### config.mk
export PLATFORM = ihp-sg13g2
export DESIGN_NAME = tdc_uart_tx
export DESIGN_NICKNAME = d
export VERILOG_FILES = /design/src/rtl/tdc_uart_tx.sv
export SDC_FILE = /design/constraint.sdc
export NUM_CORES = 1
export LEC_CHECK = 0
export BUFFER_PORTS_ARGS = -buffer_cell sg13g2_buf_2
export CAP_MARGIN = 20
export CORE_UTILIZATION = 40
export DETAILED_ROUTE_END_ITERATION = 8
export PLACE_DENSITY_LB_ADDON = 0.12
export SKIP_CTS_REPAIR_TIMING = 1
export SLEW_MARGIN = 20
export SYNTH_ARGS = -nofsm -noshare
export SYNTH_HDL_FRONTEND = slang
export SYNTH_SLANG_ARGS = --single-unit
### constraint.sdc
create_clock -name wb_clk_i -period 1.5 [get_ports wb_clk_i]
set_input_delay 0.15 -clock wb_clk_i [delete_from_list [all_inputs] [get_ports wb_clk_i]]
set_output_delay 0.15 -clock wb_clk_i [all_outputs]
set_load 0.005 [all_outputs]
### src/rtl/tdc_uart_tx.sv
// tdc_uart_tx: byte console transmitter; 16-entry FIFO feeding an 8N1 serialiser
// whose bit period (div_i, minimum 2) is latched at each pop.
module tdc_uart_tx #(
   parameter int unsigned DEPTH_LOG2 = 4,
   parameter int unsigned DIV_WIDTH  = 16
) (
   input  logic                 wb_clk_i,
   input  logic                 wb_rst_i,
   input  logic [DIV_WIDTH-1:0] div_i,
   input  logic                 wr_en_i,
   input  logic [7:0]           wr_data_i,
   output logic                 full_o,
   output logic [DEPTH_LOG2:0]  level_o,
   output logic                 busy_o,
   output logic                 ovf_o,
   input  logic                 clr_ovf_i,
   output logic                 ser_tx_o
);

   localparam int unsigned DEPTH = 1 << DEPTH_LOG2;

   typedef enum logic [1:0] {IDLE, START, DATA, STOP} state_t;

   logic [7:0]            mem_q [DEPTH];
   logic [DEPTH_LOG2-1:0] wr_ptr_q, wr_ptr_d, rd_ptr_q, rd_ptr_d;
   logic [DEPTH_LOG2:0]   level_q, level_d;
   logic                  full_q, full_d;
   logic                  ovf_q, ovf_d;
   logic                  tx_q, tx_d;
   state_t                state_q, state_d;
   logic [DIV_WIDTH-1:0]  div_q, div_d, cnt_q, cnt_d, eff_div;
   logic [2:0]            bit_q, bit_d;
   logic [7:0]            shift_q, shift_d;
   logic                  push, pop;

   assign eff_div = (div_i < DIV_WIDTH'(2)) ? DIV_WIDTH'(2) : div_i;
   assign push    = wr_en_i & ~full_q;
   assign pop     = (state_q == IDLE) && (level_q != '0);

   assign full_o   = full_q;
   assign level_o  = level_q;
   assign ovf_o    = ovf_q;
   assign ser_tx_o = tx_q;
   assign busy_o   = (state_q != IDLE) || (level_q != '0);

   always_comb begin
      wr_ptr_d = wr_ptr_q;
      rd_ptr_d = rd_ptr_q;
      level_d  = level_q;
      ovf_d    = ovf_q;
      if (push) wr_ptr_d = wr_ptr_q + DEPTH_LOG2'(1);
      if (pop)  rd_ptr_d = rd_ptr_q + DEPTH_LOG2'(1);
      if (push && !pop)      level_d = level_q + (DEPTH_LOG2+1)'(1);
      else if (!push && pop) level_d = level_q - (DEPTH_LOG2+1)'(1);
      // a write against a full FIFO wins over a same-cycle clear
      if (wr_en_i && full_q) ovf_d = 1'b1;
      else if (clr_ovf_i)    ovf_d = 1'b0;
      full_d = level_d[DEPTH_LOG2];
   end

   always_comb begin
      state_d = state_q;
      div_d   = div_q;
      cnt_d   = cnt_q;
      bit_d   = bit_q;
      shift_d = shift_q;
      unique case (state_q)
         IDLE: begin
            if (pop) begin
               shift_d = mem_q[rd_ptr_q];
               div_d   = eff_div;
               cnt_d   = eff_div - DIV_WIDTH'(1);
               bit_d   = '0;
               state_d = START;
            end
         end
         START: begin
            if (cnt_q == '0) begin
               cnt_d   = div_q - DIV_WIDTH'(1);
               state_d = DATA;
            end else begin
               cnt_d = cnt_q - DIV_WIDTH'(1);
            end
         end
         DATA: begin
            if (cnt_q == '0) begin
               cnt_d   = div_q - DIV_WIDTH'(1);
               shift_d = {1'b0, shift_q[7:1]};
               if (bit_q == 3'd7) state_d = STOP;
               else               bit_d   = bit_q + 3'd1;
            end else begin
               cnt_d = cnt_q - DIV_WIDTH'(1);
            end
         end
         STOP: begin
            if (cnt_q == '0) state_d = IDLE;
            else             cnt_d   = cnt_q - DIV_WIDTH'(1);
         end
         default: state_d = IDLE;
      endcase
      // line level is registered from the next state, so no extra latency is added
      unique case (state_d)
         START:   tx_d = 1'b0;
         DATA:    tx_d = shift_d[0];
         default: tx_d = 1'b1;
      endcase
   end

   always_ff @(posedge wb_clk_i) begin
      if (push) mem_q[wr_ptr_q] <= wr_data_i;
   end

   always_ff @(posedge wb_clk_i) begin
      if (wb_rst_i) begin
         wr_ptr_q <= '0;
         rd_ptr_q <= '0;
         level_q  <= '0;
         full_q   <= 1'b0;
         ovf_q    <= 1'b0;
         tx_q     <= 1'b1;
         state_q  <= IDLE;
         div_q    <= DIV_WIDTH'(2);
         cnt_q    <= '0;
         bit_q    <= '0;
         shift_q  <= '0;
      end else begin
         wr_ptr_q <= wr_ptr_d;
         rd_ptr_q <= rd_ptr_d;
         level_q  <= level_d;
         full_q   <= full_d;
         ovf_q    <= ovf_d;
         tx_q     <= tx_d;
         state_q  <= state_d;
         div_q    <= div_d;
         cnt_q    <= cnt_d;
         bit_q    <= bit_d;
         shift_q  <= shift_d;
      end
   end

endmodule

==> flow_summary_export.csv, run 1 <==
group,metric,value,unit
timing,tightest_slew,0.378,ns
route,num_vias,7096,
cells_and_area,drive_gt1_frac,0.116,
global_routing,grt_first_pass_wirelength,52200,um
global_routing,grt_start_max_net_pins,17,
worst_setup_path,critPathArrivalTime,1.65,ns
timing,finClkSkew,0.0186,ns
cells_and_area,n_fill_cell,2585,
route,routed-wl-metal4,457,um
worst_setup_path,cp_slowest_stage_delay,0.23,ns
synth,synth_comb_area_leader,"multiplexers",
route,ant_nets,0,
timing,fmax,711,MHz
route,wl,33700,um
timing,relSlewSlack,0.849,
place,dp_slack,0.0285,ns
synth,ys_types,36,
route,wirelength_metal2,17900,um
floorplanning,fp.dieW,248,um
worst_setup_path,worstSetupEndpointType,"flop",
floorplanning,ios,37,
cts,numCtsBuffers,49,
hold_path,hold_class,"in2reg",
timing,drv_slew,0,
timing,layout_min_cycle_time,1.41,ns
floorplanning,rows,56,
route,first_pass_iters,4,
cells_and_area,fin_util,0.483,
synth,syn_inst,899,
worst_setup_path,crit_chain,"nor4_2 > and3_2 > nand2b_1 > buf_1 > nor2_1 > a221oi_1 > a21oi_1",
cells_and_area,multi_input_area,0.00783,mm^2
worst_setup_path,slowest_stage,"and3_2",
global_routing,antenna_found_initial,0,
cells_and_area,n_antenna_cell,0,
floorplanning,core,0.0450,mm^2
worst_setup_path,critical_path_class,"reg2reg",
route,wire_per_inst,27.9,um
floorplanning,start_util,0.404,
power,leakagePower,1.57,uW
global_routing,grt_remaining_overflow,0,
route,drt_iter0_drc,349,
power,ir_drop,17.5,mV
route,drcViolationCount,0,
cells_and_area,regArea,0.00941,mm^2
synth,synth_flop_cell,"dfrbpq_1",
synth,synth.most_common_cell,"dfrbpq_1",
timing,hold_viol,0,
cts,worstSkewPairLatency,0.38,ns
timing,drv_fanout,1,
timing,fin_ws,0.0938,ns
synth,synth_area_leader_cell,"dfrbpq_1",
place,gp_congestion,0.478,
floorplanning,die_h,248,um
synth,ys_top_cells_by_count,"dfrbpq_1 (192), mux2_1 (137), nand2_1 (67)",
synth,synth_xor_area_frac,0.0216,
cts,clkSinkCount,192,
job,max-cap-violations,0,
cells_and_area,finalNetCount,1241,
route,dr_wl_metal3,15400,um
cts,clock-root-buffer,"buf_8",
synth,synth_area,0.0182,mm^2
cts,cts_buffer_depth,3,
synth,synth_top_area_share,0.517,
cts,htree_num_levels,5,
synth,synth-warning-count,1,
cts,clk_pin_slew,0.03,ns
floorplanning,tapCellCount,0,
run_status,violations,"max-fanout violations",
timing,period_share,0.937,
synth,ys_seq_area_frac,0.517,
place,dp_hpwl,25300,um
synth,synthMuxAreaShare,0.204,
route,viasPerCell,5.86,
place,io_buffers,36,
synth,synth.area.top_cells,"dfrbpq_1 (52%), mux2_1 (14%), mux4_1 (6.7%)",
timing,rsz0062_at_grt,"yes",
timing,setup_viol,0,
worst_setup_path,cp_max_fo,5,
synth,avgSynthCellArea,20.2,um^2
worst_setup_path,startpoint_type,"flop",
worst_setup_path,crit_required,1.74,ns
global_routing,grt_usage,0.0739,
run_status,status,"finished, violations left",
synth,synth_seq_cells,192,
floorplanning,dieArea,0.0616,mm^2
cts,tritoncts,"done",
cells_and_area,syn_to_final_growth,19.6,%
synth,synthSimpleGateAreaFrac,0.132,
global_routing,grt_pass1_vias,7519,
synth,synth_compound_area_frac,0.0717,
power,power.density,794,mW/mm^2
## registers in the layout, indices dropped and copies added, names as in the netlist, 2 cells and up, named ones only
| signal | flops |
|---|---|
| bit_q | 3 |
| cnt_q | 16 |
| div_q | 16 |
| level_o | 5 |
| mem_q | 128 |
| rd_ptr_q | 4 |
| shift_q | 8 |
| state_q | 2 |
| wr_ptr_q | 4 |
## kinds of logic (layout without fill, tap and decap cells)
kind of cell,count (synthesis),count (layout)
AND/OR/NAND/NOR,262,262
AO/OA/AOI/OAI,136,136
multiplexers,169,169
flip-flops,192,192
buffers and inverters,112,233
XOR/XNOR,27,27
other,1,192
## power by group
part | internal [uW] | total [uW] | switching (uW)
Combinational | 1930 | 4120 | 2190
Clock | 3170 | 4730 | 1560
Sequential | 8030 | 8430 | 402
Total | 13100 | 17300 | 4150
## stage by stage
| step | hold WS, ns | instance area (um^2) | TNS (ns) | total power [uW] | std cells |
|---|---|---|---|---|---|
| 2_1_floorplan | 0.256 | 19600 | 0 | 11300 | 1090 |
| 3_3_place_gp | 0.273 | 19900 | 0 | 12400 | 1141 |
| 3_5_place_dp | 0.277 | 19900 | 0 | 12400 | 1141 |
| 4_1_cts | -0.0516 | 21400 | 0 | 17200 | 1190 |
| 5_1_grt | 0.0222 | 21700 | -0.0395 | 18100 | 1211 |
| 6_report | 0.00258 | 21700 | 0 | 17300 | 1211 |
## worst max-delay path: cells and delay by family (launching register included)
family | cells | cell delay [ns]
and+or+nand+nor | 4 | 0.68
AOI/OAI and AO/OA | 2 | 0.23
DFF | 1 | 0.22
buffers and inverters | 1 | 0.17
## final timing paths
kind                  from   endpoint  slack (ns)  cells past startpoint
setup / recovery  cnt_q[2]  cnt_q[15]        0.09                      7
hold / removal    div_i[4]   div_q[4]       0.003                      3
setup reg to reg  cnt_q[2]  cnt_q[15]        0.09                      7
hold reg to reg   bit_q[1]   bit_q[1]        0.29                      2
## layer usage
| metal | GRT usage | vias up | part of all wire |
|---|---|---|---|
| Metal3 | 0.121 | 76 | 0.46 |
| Metal1 | - | 3790 | - |
| Metal2 | 0.180 | 3228 | 0.53 |
| Metal4 | 0.000424 | 2 | 0.014 |
| Metal5 | 0 | - | 0.00021 |
## layout by cell type, fill, tap and decap left out, drive strengths merged
cell           n
or3            6
a22oi         16
nor3          40
a21o           4
and3           2
xor2          14
or2            5
nand2b        14
nand4         10
a221oi         5
xnor2         13
nor2b         11
nor2          50
inv           17
mux2         137
a21oi         64
dfrbpq       192
buf          204
o21ai         47
nand3         17
tiehi        192
mux4          32
nand2         70
or4            3
nor4          16
and4           1
and2          11
dlygate4sd3   12
nand3b         6
## final cells by class
class,count,share of cell area
Inverter,17,0.00434
Sequential cell,192,0.433
Tie cell,192,0.0641
Clock buffer,49,0.0692
Multi-Input combinational cell,594,0.360
Timing Repair Buffer,167,0.0695
(Power assumes the default switching activity.)
==> inputs of run 2 (changes only) <==
- ABC_AREA: unset -> 1
- TNS_END_PERCENT: unset -> 5
==> flow_summary_export.csv, run 2 <==
group,metric,value,unit
run_status,status,"finished, violations left",
run_status,violations,"max-fanout violations, negative setup slack",
cells_and_area,final_common_cell,"o21ai_1",
floorplanning,die_h,249,um
cells_and_area,regArea,0.00941,mm^2
synth,synth.area.top_cells,"dfrbpq_1 (52%), o21ai_1 (11%), nand2_1 (8.7%)",
timing,relSlewSlack,0.873,
worst_setup_path,rrSetupSlack,-0.15,ns
hold_path,hold_class,"in2reg",
cts,worstSkewPairLatency,0.37,ns
synth,synth_top_area_share,0.515,
worst_setup_path,crit_required,1.75,ns
synth,ys_top_cells_by_count,"o21ai_1 (228), nand2_1 (219), dfrbpq_1 (192)",
cells_and_area,largest_reg_flops,128,
timing,setup_viol,29,
timing,fmax,606,MHz
worst_setup_path,cp_max_fo,5,
route,viasPerCell,5.48,
timing,rsz0062_at_grt,"yes",
floorplanning,ios,37,
route,num_vias,9070,
cells_and_area,fin_util,0.503,
worst_setup_path,slowest_stage,"dfrbpq_2",
global_routing,grt_remaining_overflow,0,
route,first_pass_iters,4,
cts,htree_num_levels,5,
floorplanning,fp.dieW,249,um
route,wire_per_inst,22.3,um
route,drt_iter0_drc,420,
route,ant_nets,0,
cells_and_area,n_antenna_cell,0,
place,gp_congestion,0.439,
worst_setup_path,worstSetupEndpointType,"flop",
synth,synth_area_leader_cell,"dfrbpq_1",
power,p_total,17800,uW
cts,numCtsBuffers,49,
synth,ys_seq_area_frac,0.515,
global_routing,grt_usage,0.0797,
cells_and_area,drive_gt1_frac,0.105,
place,dp_hpwl,28300,um
place,io_buffers,36,
cells_and_area,n_fill_cell,2710,
cells_and_area,final_cell_mix,"o21ai_1 (228), nand2_1 (217), tiehi (192)",
synth,synth_area,0.0183,mm^2
cells_and_area,finalNetCount,1685,
timing,drv_fanout,1,
power,leakagePower,1.50,uW
timing,layout_min_cycle_time,1.65,ns
synth,synth_flop_cell,"dfrbpq_1",
worst_setup_path,crit_chain,"nor2_2 > nand4_1 > nor3_2 > nand4_1 > nor3_2 > nand3_1 > nor2b_2 > buf_2 > nand3_1 > nand2_1 > nand2_1 > a21oi_1",
timing,hold_viol,0,
timing,drv_slew,0,
route,drcViolationCount,0,
worst_setup_path,cp.buffers_inverters,1,
synth,synth_seq_cells,192,
cts,tritoncts,"done",
worst_setup_path,cp_slowest_stage_delay,0.19,ns
cells_and_area,multi_input_area,0.00746,mm^2
synth,ys_types,28,
timing,period_share,1.10,
worst_setup_path,critPathArrivalTime,1.90,ns
cts,clkSinkCount,192,
cells_and_area,largest_register,"mem_q",
floorplanning,tapCellCount,0,
synth,synth-warning-count,1,
route,wl,36900,um
power,power.density,782,mW/mm^2
job,max-cap-violations,0,
global_routing,grt_pass1_vias,9208,
synth,syn_inst,1261,
floorplanning,start_util,0.405,
global_routing,grt_first_pass_wirelength,58000,um
synth,synth.most_common_cell,"o21ai_1",
timing,finClkSkew,0.00647,ns
floorplanning,dieArea,0.0618,mm^2
worst_setup_path,startpoint_type,"flop",
synth,avgSynthCellArea,14.5,um^2
worst_setup_path,crit_family,"simple AND/OR/NAND/NOR gates",
power,ir_drop,44.1,mV
global_routing,antenna_found_initial,0,
cells_and_area,reg_top3,"mem_q: 128 flops, cnt_q: 16 flops, div_q: 16 flops",
global_routing,grt_start_max_net_pins,17,
cts,cts_buffer_depth,3,
floorplanning,core,0.0451,mm^2
cells_and_area,syn_to_final_growth,24.4,%
cts,clk_pin_slew,0.03,ns
cts,clock-root-buffer,"buf_8",
timing,fin_ws,-0.149,ns
timing,tightest_slew,0.318,ns
floorplanning,rows,56,
worst_setup_path,critical_path_class,"reg2reg",
-- run 2: worst reg2reg max path, stage delays in order (launching register included) --
cell and delay (ns):
dfrbpq_2 0.19, nor2_2 0.06, nand4_1 0.15, nor3_2 0.13
nand4_1 0.16, nor3_2 0.15, nand3_1 0.15, nor2b_2 0.16
buf_2 0.13, nand3_1 0.08, nand2_1 0.06, nand2_1 0.05
a21oi_1 0.07
-- run 2: kinds of logic (layout without fill, tap and decap cells) --
kind of cell           Yosys count  count (layout)  synth area share
AND/OR/NAND/NOR                475             475             0.211
buffers and inverters          217             420            0.0774
AO/OA/AOI/OAI                  350             350             0.175
other                            1             192          0.000398
XOR/XNOR                        26              26            0.0207
flip-flops                     192             192             0.515
-- run 2: final timing paths --
check,to,from,depth (start not counted)
max,cnt_q[15],cnt_q[0],12
min,div_q[10],div_i[10],3
max reg2reg,cnt_q[15],cnt_q[0],12
min reg2reg,flop,rd_ptr_q[3],1
-- run 2: cell type report --
| cell class | instances | share of cell area |
|---|---|---|
| clock buffer | 49 | 0.0663 |
| timing repair buffer | 231 | 0.0949 |
| multi-input combinational | 851 | 0.329 |
| tie | 192 | 0.0614 |
| sequential | 192 | 0.415 |
| inverter | 140 | 0.0341 |
-- run 2: power by group --
group	internal, uW	total [uW]	switching (uW)
Sequential	8310	8710	400
Clock	3160	4760	1590
Combinational	1710	4280	2560
-- run 2: per-layer routing --
metal	GRT usage	wire (um)	part of all wire
Metal4	0.000634	712	0.019
Metal3	0.138	17300	0.47
Metal2	0.184	18900	0.51
Metal5	0	10	0.00027
-- run 2: through the flow --
stage               hold WS (ns)  area, um^2  instances  setup WS, ns  TNS (ns)
global placement           0.274       21000       1594        -0.107     -1.92
detailed placement         0.279       21000       1594        -0.155     -3.50
global route             0.00987       22700       1655        -0.315     -8.05
CTS                      -0.0543       22500       1643        -0.165     -3.91
finish                    0.0251       22700       1655        -0.149     -2.99
floorplan                  0.249       19600       1452        -0.251     -6.00
==> inputs of run 3 (changes only) <==
- ABC_AREA: 1 -> unset
- MAX_ROUTING_LAYER: unset -> Metal4
- RECOVER_POWER: unset -> 25
==> flow_summary_export.csv, run 3 (synthesis results as in run 1) <==
group,metric,value,unit
run_status,status,"finished, violations left",
run_status,violations,"negative hold slack, max-fanout violations",
job,max-cap-violations,0,
cts,numCtsBuffers,49,
cts,clock-root-buffer,"buf_8",
cells_and_area,drive_gt1_frac,0.102,
floorplanning,rows,56,
floorplanning,die_h,248,um
route,viasPerCell,5.89,
cells_and_area,final_cell_mix,"dfrbpq_1 (192), tiehi (192), mux2_1 (137)",
global_routing,grt_pass1_vias,7557,
cts,clk_pin_slew,0.03,ns
floorplanning,fp.dieW,248,um
power,combPwrFrac,0.234,
timing,relSlewSlack,0.849,
global_routing,grt_start_max_net_pins,17,
cells_and_area,multi_input_area,0.00781,mm^2
worst_setup_path,critPathArrivalTime,1.65,ns
timing,drv_fanout,1,
timing,period_share,0.934,
cts,clkSinkCount,192,
route,drcViolationCount,0,
timing,drv_slew,0,
power,power.density,793,mW/mm^2
timing,layout_min_cycle_time,1.40,ns
route,dr_wl_metal3,15300,um
cells_and_area,regArea,0.00941,mm^2
route,wire_per_inst,27.9,um
cts,tritoncts,"done",
global_routing,grt_usage,0.102,
route,wirelength_metal2,17500,um
cells_and_area,reg_top3,"mem_q: 128 flops, cnt_q: 16 flops, div_q: 16 flops",
power,ir_drop,17.5,mV
global_routing,antenna_found_initial,0,
worst_setup_path,startpoint_type,"flop",
timing,tightest_slew,0.378,ns
cts,worstSkewPairLatency,0.38,ns
cells_and_area,finalNetCount,1235,
hold_path,worstHoldPathCells,3,
timing,finClkSkew,0.00651,ns
cells_and_area,largest_register,"mem_q",
power,seqPwrFrac,0.491,
cells_and_area,n_fill_cell,2582,
worst_setup_path,worstSetupStartpoint,"cnt_q[2]",
cells_and_area,largest_reg_flops,128,
power,switching_power,4090,uW
worst_setup_path,cp.depth,7,
floorplanning,ios,37,
worst_setup_path,worstSetupEndpointType,"flop",
worst_setup_path,cp_slowest_stage_delay,0.23,ns
worst_setup_path,r2r-start,"cnt_q[2]",
power,p_total,17100,uW
worst_setup_path,critical_path_class,"reg2reg",
timing,rsz0062_at_grt,"yes",
timing,whs,-0.00296,ns
worst_setup_path,cp_max_fo,5,
timing,setup_viol,0,
cells_and_area,n_antenna_cell,0,
worst_setup_path,crit_chain,"nor4_2 > and3_2 > nand2b_1 > buf_1 > nor2_1 > a221oi_1 > a21oi_1",
floorplanning,start_util,0.404,
worst_setup_path,rrSetupSlack,0.1,ns
cells_and_area,fin_util,0.481,
global_routing,grt_remaining_overflow,0,
timing,fmax,714,MHz
cts,htree_num_levels,5,
place,io_buffers,36,
worst_setup_path,crit_end,"cnt_q[15]",
global_routing,grt_first_pass_wirelength,52200,um
floorplanning,tapCellCount,0,
route,num_vias,7102,
cells_and_area,syn_to_final_growth,19.0,%
floorplanning,core,0.0450,mm^2
timing,hold_viol,1,
worst_setup_path,reg2reg_to,"cnt_q[15]",
power,p_int,13000,uW
route,wl,33600,um
hold_path,hold_class,"in2reg",
worst_setup_path,crit_required,1.75,ns
floorplanning,dieArea,0.0616,mm^2
cts,cts_buffer_depth,3,
power,clockPowerShare,0.275,
worst_setup_path,crit_family,"simple AND/OR/NAND/NOR gates",
power,switching_share,0.239,
route,first_pass_iters,4,
worst_setup_path,cp.buffers_inverters,1,
route,routed-wl-metal4,803,um
route,drt_iter0_drc,343,
power,leakagePower,1.58,uW
worst_setup_path,slowest_stage,"and3_2",
route,ant_nets,0,
place,gp_congestion,0.588,
place,dp_hpwl,25300,um
worst_setup_path,r2r_cells,7,
[run 3: cell count changes in the layout (fill, tap and decap cells not counted), moves of 44 or more]
cell,delta
mux2_1,+137
a21oi_1,-44
o21ai_1,-181
inv_1,-119
nand2_1,-150
nand3_1,-70
[run 3: tightest hold or removal path, delay by kind of cell]
family,cells,cell delay (ns)
compound gates,1,0.05
simple gates,1,0.04
buf+inv,1,0.08
[run 3: how the worst min path moves through the flow]
stage                   start        end  slack [ns]
floorplan           div_i[10]  div_q[10]        0.26
global placement     bit_q[1]   bit_q[1]        0.27
detailed placement   bit_q[1]   bit_q[1]        0.28
CTS                  wb_rst_i   cnt_q[1]       -0.05
global route         div_i[4]   div_q[4]       0.001
finish               div_i[4]   div_q[4]      -0.003
[run 3: power by group through the flow]
stage	logic [uW]	clock network [uW]	registers [uW]
after global routing	4440	5020	8490
after detailed placement	3960	0	8480
final	4010	4720	8420
after floorplan	2980	0	8330
after CTS	3980	4810	8420
after global placement	3970	0	8480
[run 3: layout make-up]
type,count,area share
flip-flops and latches,192,0.435
repair buffers,161,0.0661
inverters,17,0.00428
multi-input cells,594,0.361
clock buffers,49,0.0695
tie cells,192,0.0644
[run 3: metal layers]
layer,vias up,track usage,share of wire
Metal2,3222,0.181,0.52
Metal3,100,0.120,0.46
Metal4,0,0.000424,0.024
Metal5,-,-,0
Metal1,3780,-,-
[run 3: per-stage QoR]
step / setup slack, ns / instances / setup TNS, ns / cell area, um^2 / hold slack [ns]
2_1_floorplan: 0.273 / 1090 / 0 / 19600 / 0.256
3_3_place_gp: 0.0372 / 1141 / 0 / 19900 / 0.273
3_5_place_dp: 0.0285 / 1141 / 0 / 19900 / 0.277
4_1_cts: 0.0556 / 1190 / 0 / 21400 / -0.0516
5_1_grt: -0.00156 / 1205 / -0.00156 / 21600 / 0.00105
6_report: 0.0994 / 1205 / 0 / 21600 / -0.00296
